`config.mk`:
```
export PLATFORM = ihp-sg13g2
export DESIGN_NAME = float_div_pipeline_flat
export DESIGN_NICKNAME = d
export VERILOG_FILES = /design/src/rtl/float_div_pipeline_if.sv /design/src/rtl/float_div_pipeline.sv /design/src/flat_wrapper.sv
export SDC_FILE = /design/constraint.sdc
export NUM_CORES = 1
export LEC_CHECK = 0
export BUFFER_PORTS_ARGS = -buffer_cell sg13g2_buf_2
export CORE_MARGIN = 18
export CORE_UTILIZATION = 45
export DETAILED_ROUTE_END_ITERATION = 8
export MAX_ROUTING_LAYER = Metal4
export PLACE_DENSITY = 0.71
export SKIP_LAST_GASP = 1
export SLEW_MARGIN = 10
export SYNTH_ARGS = -nofsm -noshare
export SYNTH_HDL_FRONTEND = slang
export SYNTH_SLANG_ARGS = --single-unit
```
`constraint.sdc`:
```
create_clock -name clk -period 6.16 [get_ports clk]
set_clock_uncertainty 0.05 [all_clocks]
set_input_delay 0.616 -clock clk [delete_from_list [all_inputs] [get_ports clk]]
set_output_delay 0.616 -clock clk [all_outputs]
set_load 0.02 [all_outputs]
```
`src/rtl/float_div_pipeline_if.sv`:
```
// Request/acknowledge bus of the iterative float divider: operands in, result plus status out.
interface float_div_pipeline_if #(
  parameter int float_width = 32
);
  logic                   req;
  logic [float_width-1:0] a;
  logic [float_width-1:0] b;
  logic [float_width-1:0] out;
  logic                   ack;
  logic                   busy;

  modport master (output req, a, b, input out, ack, busy);
  modport slave  (input req, a, b, output out, ack, busy);
endinterface

```
`src/rtl/float_div_pipeline.sv`:
```
// Iterative single-precision divider: radix-2 restoring mantissa division, one quotient bit
// per cycle, truncating result; zero operands skip the iteration and complete in one cycle.
module float_div_pipeline #(
  parameter int float_width = 32
) (
  input  logic                 clk,
  input  logic                 rst,
  float_div_pipeline_if.slave  bus
);
  localparam int exp_msb  = float_width - 2;
  localparam int frac_msb = float_width - 10;

  typedef enum logic [1:0] {IDLE, DIVIDE, NORMALIZE, PACK} state_t;

  state_t             state;
  logic               sign;
  logic               za;
  logic               zb;
  logic signed [9:0]  exp;
  logic [23:0]        mb;
  logic [25:0]        rem;
  logic [24:0]        q;
  logic [4:0]         cnt;
  logic [22:0]        mant;
  logic [31:0]        out_r;
  logic               ack_r;
  logic               busy_r;

  logic [7:0]  ea;
  logic [7:0]  eb;
  logic        za_in;
  logic        zb_in;
  logic        rem_ge;
  logic [25:0] rem_sub;

  assign ea      = bus.a[exp_msb -: 8];
  assign eb      = bus.b[exp_msb -: 8];
  assign za_in   = (ea == 8'd0);
  assign zb_in   = (eb == 8'd0);
  assign rem_ge  = (rem >= {2'b00, mb});
  assign rem_sub = rem - {2'b00, mb};

  assign bus.out  = out_r;
  assign bus.ack  = ack_r;
  assign bus.busy = busy_r;

  // NOTE: state and datapath are all non-blocking so every branch below reads pre-edge values.
  always_ff @(posedge clk) begin
    if (rst) begin
      state  <= IDLE;
      sign   <= 1'b0;
      za     <= 1'b0;
      zb     <= 1'b0;
      exp    <= '0;
      mb     <= '0;
      rem    <= '0;
      q      <= '0;
      cnt    <= '0;
      mant   <= '0;
      out_r  <= '0;
      ack_r  <= 1'b0;
      busy_r <= 1'b0;
    end else begin
      case (state)
        IDLE: begin
          ack_r <= 1'b0;
          if (bus.req) begin
            sign   <= bus.a[float_width-1] ^ bus.b[float_width-1];
            za     <= za_in;
            zb     <= zb_in;
            exp    <= {2'b00, ea} - {2'b00, eb} + 10'd127;
            mb     <= {1'b1, bus.b[frac_msb:0]};
            rem    <= {2'b01, bus.a[frac_msb:0]};
            q      <= '0;
            cnt    <= '0;
            busy_r <= 1'b1;
            state  <= (za_in || zb_in) ? PACK : DIVIDE;
          end
        end
        DIVIDE: begin
          if (rem_ge) begin
            rem <= rem_sub << 1;
            q   <= {q[23:0], 1'b1};
          end else begin
            rem <= rem << 1;
            q   <= {q[23:0], 1'b0};
          end
          cnt <= cnt + 5'd1;
          if (cnt == 5'd24) state <= NORMALIZE;
        end
        NORMALIZE: begin
          // Quotient lies in (0.5, 2): either the integer bit is set or one left shift fixes it.
          if (q[24]) begin
            mant <= q[23:1];
          end else begin
            mant <= q[22:0];
            exp  <= exp - 10'sd1;
          end
          state <= PACK;
        end
        PACK: begin
          if (za && zb)             out_r <= 32'h7FC0_0000;
          else if (zb)              out_r <= {sign, 8'hFF, 23'h0};
          else if (za)              out_r <= {sign, 31'h0};
          else if (exp <= 10'sd0)   out_r <= {sign, 31'h0};
          else if (exp >= 10'sd255) out_r <= {sign, 8'hFF, 23'h0};
          else                      out_r <= {sign, exp[7:0], mant};
          ack_r  <= 1'b1;
          busy_r <= 1'b0;
          state  <= IDLE;
        end
        default: state <= IDLE;
      endcase
    end
  end
endmodule

```
`src/flat_wrapper.sv`:
```
// flat-port wrapper written by rule: the top's interface ports become plain ports
module float_div_pipeline_flat 
#(
  parameter int float_width = 32
)
  (clk, rst, bus_req, bus_a, bus_b, bus_out, bus_ack, bus_busy);
  float_div_pipeline_if #(.float_width(float_width)) bus_i ();
  input  logic clk;
  input  logic rst;
  input wire logic [$bits(bus_i.req)-1:0] bus_req;
  input wire logic [$bits(bus_i.a)-1:0] bus_a;
  input wire logic [$bits(bus_i.b)-1:0] bus_b;
  output wire logic [$bits(bus_i.out)-1:0] bus_out;
  output wire logic [$bits(bus_i.ack)-1:0] bus_ack;
  output wire logic [$bits(bus_i.busy)-1:0] bus_busy;
  assign bus_i.req = bus_req;
  assign bus_i.a = bus_a;
  assign bus_i.b = bus_b;
  assign bus_out = bus_i.out;
  assign bus_ack = bus_i.ack;
  assign bus_busy = bus_i.busy;
  float_div_pipeline #(.float_width(float_width)) u_core (.clk(clk), .rst(rst), .bus(bus_i));
endmodule
```
==> metrics, run 1 <==
status finished with violations; failing checks max-fanout violations; max-slew violations 0; gr usage total 0.1155; GPL Wtd Cong 0.6671; Post-synth top flop dfrbpq_1; Clk Latency, worst-skew pair 0.37 ns; crit share post-route 0.4227; Crit. Startpoint u_core.mb[5]; DRT Wirelength 31950 um; Critical Path End Type flop; area delta synth->final 20.73%; fin cells 1395; worst-path maximum fanout 8; Hold Vio Cnt, Final 0; DR DRC count 0; Via density 5.744; Power, Total 3.102 mW; Taps Inserted 0; Pre-antenna DRT Iters 4; DP Wirelength 24340 um; Die Y 226.3 um; CTS Hold Buffers Added 0; Syn Inst Count 1103; max-fanout violation count 1; crit path kind reg2reg; grt Metal3 use 0.1356; cell area after synthesis 16290 um^2; FF-to-FF Start u_core.mb[5]; Worst IR Drop VDD 3.213 mV; Critical Path AT 2.79 ns; worst relative slew slack 0.8168; Ant. Diodes 0; synthesized area per cell 14.77 um^2; Final TNS setup 0 ns; Reg2Reg Capture Point u_core.rem[24]; P per Cell Area 157.7 nW/um^2; grt peak-use layer Metal2; RSZ-0062 raised after global routing false; clock transition at the registers of the reported paths 0.03 ns; Vias 8013; root buffer cell buf_8; post-detailed-route count of antenna-violating nets 0; Yosys reg bits 152; Core Region 35830 um^2; crit path max-delay cell type a22oi_1; Post-CTS Setup Inserts 0; IO Pins 101; Leak 1103 nW; R2R Setup Slk 3.56 ns; first-pass GRT wire length 51620 um; grt Metal4 use 0; Iter 0 DRT Violations 382; max-cap violation count 0; Startpoint Class flop; number of global-route vias before repair 8432; Starting Density 0.4546; Max H-tree Level 5; Resize count post-CTS 0; worst-case clock buffer depth 3; CTS Buf Count 49; nets 1456; sequential-to-total area share from yosys stat 0.4571; row cnt 50; Buf+Inv Stages, Crit Path 1; Min-Delay Startpoint u_core.bus.out[24]; crit path cell chain nor2b_2 -> o21ai_1 -> o21ai_1 -> nand3_1 -> a22oi_1 -> a22oi_1 -> a22oi_1 -> buf_1 -> nor3_1 -> nor4_1 -> nand4_1 -> xnor2_1 -> o21ai_1; Metal2 Usage GRT 0.2053; DIE WIDTH 226.3 um; CP delay by family, top compound AO/OA/AOI/OAI gates; Hold WC Path Type reg2reg; Worst path max stage delay 0.25 ns; Synth Warn # 1; commonest cells after routing, fill and taps aside 152 x dfrbpq_1, 152 x tiehi, 150 x nor2_1; port buffer count 100; minimum clock period 2.604 ns; largest net degree at the start of global routing 17; WP depth 13; Unique masters post-synth 33; Final Setup Violations 0; Finished Core Util 0.5489; die area 51200 um^2; initial antenna violation count 0; WL/cell 22.91 um; CTS sink count 152; Worst Max-Slew Pin Slew 0.4594 ns; CP Capture Point u_core.rem[24]; fmax 384.0 MHz; DP Cell Count 1338; R2R depth 13; share of layout cells above drive strength 1 0.1104; grt ovf 0; Worst Path Required 6.35 ns; CTS tree built
==> layout make-up <==
cell class              instances  area [um^2]
fillers                      2047        16170
multi-input cells             797         7778
flip-flops and latches        152         7446
clock buffers                  49         1504
repair buffers                177         1466
tie cells                     152         1103
inverters                      60        326.6
clock inverters                 8        43.55
==> synth_stat cells, types with 2 or more instances <==
library cell  count  share of area
or4_1             2         0.0018
nor3_1           54          0.030
nor2_1          150          0.067
xnor2_1          37          0.033
nand4_1           5         0.0033
inv_1            60          0.020
a21oi_1          80          0.045
nor4_1           11         0.0074
buf_1            79          0.035
xor2_1           16          0.014
or2_1             6         0.0033
mux2_1           28          0.031
a21o_1           14          0.011
a22oi_1          65          0.043
nand2_1         115          0.051
or3_1             5         0.0039
buf_4             6         0.0053
nand3b_1          5         0.0039
a221oi_1         31          0.028
and3_1            5         0.0039
o21ai_1          81          0.045
nor2b_1          30          0.017
and2_1            4         0.0022
and4_1            5         0.0045
nand3_1          20          0.011
nand2b_1         23          0.013
buf_2             8         0.0045
dfrbpq_1        152           0.46
nor2b_2           2         0.0016
==> per-layer routing <==
metal,vias up,routed length [um]
Metal3,143,14270
Metal1,4324,-
Metal4,0,741
Metal2,3546,16940
Metal5,-,0
==> report_power, final <==
group	switching, mW	internal (mW)	total (mW)
sequential	0.0481	1.43	1.47
combinational	0.308	0.197	0.505
clock	0.348	0.773	1.12
total	0.704	2.40	3.10
==> through the flow <==
| step | hold WS [ns] | cell area (um^2) | setup slack [ns] |
|---|---|---|---|
| global placement | 0.2256 | 18120 | 3.746 |
| detailed placement | 0.2287 | 18120 | 3.619 |
| finish | 0.2307 | 19670 | 3.556 |
| CTS | 0.2318 | 19670 | 3.590 |
| global route | 0.2550 | 19670 | 3.322 |
| floorplan | 0.2276 | 17390 | 4.030 |
==> kinds of logic after synthesis <==
group,synth area share
other cells,0.0004456
flops,0.4571
simple gates,0.2266
mux,0.03119
buf+inv,0.06505
xor+xnor,0.04723
compound gates,0.1724
==> registers in the layout (all words and copies together), names as in the netlist <==
register / cells
u_core.bus.ack: 1
u_core.bus.busy: 1
u_core.bus.out: 32
u_core.cnt: 5
u_core.exp: 10
u_core.mant: 23
u_core.mb: 24
u_core.q: 25
u_core.rem: 26
u_core.sign: 1
u_core.state: 2
u_core.za: 1
u_core.zb: 1
==> worst min-delay path by stage <==
stage / slack (ns) / cells after the start / to
after floorplan: 0.23 / 2 / u_core.mb[20]
after global placement: 0.23 / 2 / u_core.bus.out[28]
after detailed placement: 0.23 / 2 / u_core.bus.out[24]
after CTS: 0.23 / 2 / u_core.bus.out[4]
after global routing: 0.25 / 2 / u_core.bus.out[4]
final: 0.23 / 2 / u_core.bus.out[24]
==> tightest hold or removal path, delay by kind of cell (launching register included) <==
kind	cells	cell delay, ns
simple gates	1	0.04
compound gates	1	0.04
flops	1	0.17
Note: power is estimated with default switching activity, not from simulation.
==> run 2, diff against run 1 <==
--- a/config.mk
+++ b/config.mk
@@ -10,7 +10,7 @@
 export CORE_UTILIZATION = 45
 export DETAILED_ROUTE_END_ITERATION = 8
 export MAX_ROUTING_LAYER = Metal4
-export PLACE_DENSITY = 0.71
+export PLACE_DENSITY = 0.73
 export SKIP_LAST_GASP = 1
 export SLEW_MARGIN = 10
 export SYNTH_ARGS = -nofsm -noshare
==> constraint.sdc (replaced) <==
create_clock -name clk -period 2.1 [get_ports clk]
set_clock_uncertainty 0.05 [all_clocks]
set_input_delay 0.21 -clock clk [delete_from_list [all_inputs] [get_ports clk]]
set_output_delay 0.21 -clock clk [all_outputs]
set_load 0.02 [all_outputs]
==> run 2 against run 1 <==
Compared with the run above:
- the run ends with max-fanout violations, negative setup slack unresolved
- first-iteration DRC count is 23% higher
- die area did not move
- via count up 6.7%
- power increased to 3.0 times the previous value
- register-to-register slack lost 3.6 ns
==> metrics, run 2 (synthesized netlist as in run 1, its figures left out) <==
DP Wirelength 25210 um; CTS sink count 152; Hold Vio Cnt, Final 0; Starting Density 0.4546; area delta synth->final 29.01%; Final Setup Violations 12; grt ovf 0; Worst Path Required 2.28 ns; IO Pins 101; Worst IR Drop VDD 9.922 mV; commonest cells after routing, fill and taps aside 152 x tiehi, 149 x dfrbpq_1, 146 x nor2_1; DR DRC count 0; register area 7452 um^2; Pre-antenna DRT Iters 4; CTS tree built; Vias 8550; max-cap violation count 0; crit path cell chain nand2b_1 -> a221oi_1 -> o21ai_1 -> nand2_2 -> buf_1 -> a21oi_2 -> a22oi_1 -> a21o_2 -> buf_1 -> a21o_2 -> buf_8 -> buf_2 -> nand4_1 -> xnor2_1 -> o21ai_1; share of layout cells above drive strength 1 0.1347; Ant. Diodes 0; minimum clock period 2.167 ns; DR WL Metal3 14360 um; P per Cell Area 449.7 nW/um^2; Via density 5.674; top sig layer Metal4; RSZ-0062 raised after global routing true; crit share post-route 1.032; crit path max-delay cell type a221oi_1; Power, Total 9.452 mW; root buffer cell buf_8; status finished with violations; nets 1568; Clk Latency, worst-skew pair 0.37 ns; Worst Max-Slew Pin Slew 0.5151 ns; Filler cells 1984; CP delay by family, top compound AO/OA/AOI/OAI gates; worst relative slew slack 0.7945; Taps Inserted 0; WL Metal2 18030 um; gr usage total 0.1186; worst-path maximum fanout 5; max-fanout violation count 1; setup ws final -0.06666 ns; dpl ws -0.09688 ns; WL/cell 22.31 um; max-slew violations 0; row cnt 50; clock transition at the registers of the reported paths 0.03 ns; GPL Wtd Cong 0.6528; commonest non-fill, non-tap cell in the layout tiehi; Critical Path AT 2.35 ns; worst-case clock buffer depth 3; largest net degree at the start of global routing 17; post-detailed-route count of antenna-violating nets 0; initial antenna violation count 0; Iter 0 DRT Violations 469; Worst path max stage delay 0.21 ns; Buf+Inv Stages, Crit Path 4; die area 51200 um^2; fmax 461.5 MHz; Multi-input gate area 7894 um^2; port buffer count 100; Startpoint Class flop; Max H-tree Level 5; number of global-route vias before repair 8714; crit path kind reg2reg; DP Area 18660 um^2; CTS Buf Count 49; Hold WC Path Type in2reg; first-pass GRT wire length 53030 um; DIE WIDTH 226.3 um; Core Region 35830 um^2; DR WL Metal4 1225 um; Leak 1037 nW; max reg flops 32; Critical Path End Type flop; Die Y 226.3 um; DRT Wirelength 33620 um; Final Cell Area 21020 um^2; failing checks max-fanout violations, negative setup slack
run 2: cell type report:
type                            count  share of cell area
Multi-Input combinational cell    797              0.3756
Clock inverter                      8            0.002072
Inverter                           60             0.01554
Sequential cell                   152              0.3545
Clock buffer                       49             0.07156
Timing Repair Buffer              289              0.1282
Tie cell                          152             0.05249
run 2: through the flow:
stage            util  instances  setup TNS (ns)  hold WS, ns
4_1_cts        0.5781       1491       -0.002918     0.004563
2_1_floorplan       -       1254               0       0.2276
3_3_place_gp   0.5207       1399               0       0.2237
3_5_place_dp   0.5207       1399         -0.9457       0.2275
6_report       0.5865       1507         -0.4732      0.01092
5_1_grt        0.5865       1507          -2.850    0.0003872
run 2: final timing paths:
check                       end  slack [ns]               start  depth (start not counted)
min               u_core.mb[15]        0.01           bus_b[15]                          3
min reg2reg  u_core.bus.out[25]        0.23  u_core.bus.out[25]                          2
max              u_core.rem[24]       -0.07       u_core.rem[1]                         15
max reg2reg      u_core.rem[24]       -0.07       u_core.rem[1]                         15
run 2: power breakdown:
group	switching (mW)	internal, mW	total, mW
combinational	1.04	0.830	1.87
clock	1.02	2.27	3.28
sequential	0.115	4.18	4.30
total	2.17	7.28	9.45
run 2: per-layer routing:
layer   vias up  track usage
Metal5        -            -
Metal2     3788       0.2157
Metal3      206       0.1346
Metal4        0     0.001115
Metal1     4556            -
run 2: timing repair:
item	CTS	global route
pin swaps	12	48
resized for setup	5	29
setup buffers	9	19
setup endpoints to repair	17	25
hold endpoints to repair	23	0
hold buffers	26	0
run 2: worst min-delay path, stage by stage:
cell     delay (ns)
buf_2          0.06
nand2_1        0.06
a21oi_1        0.06
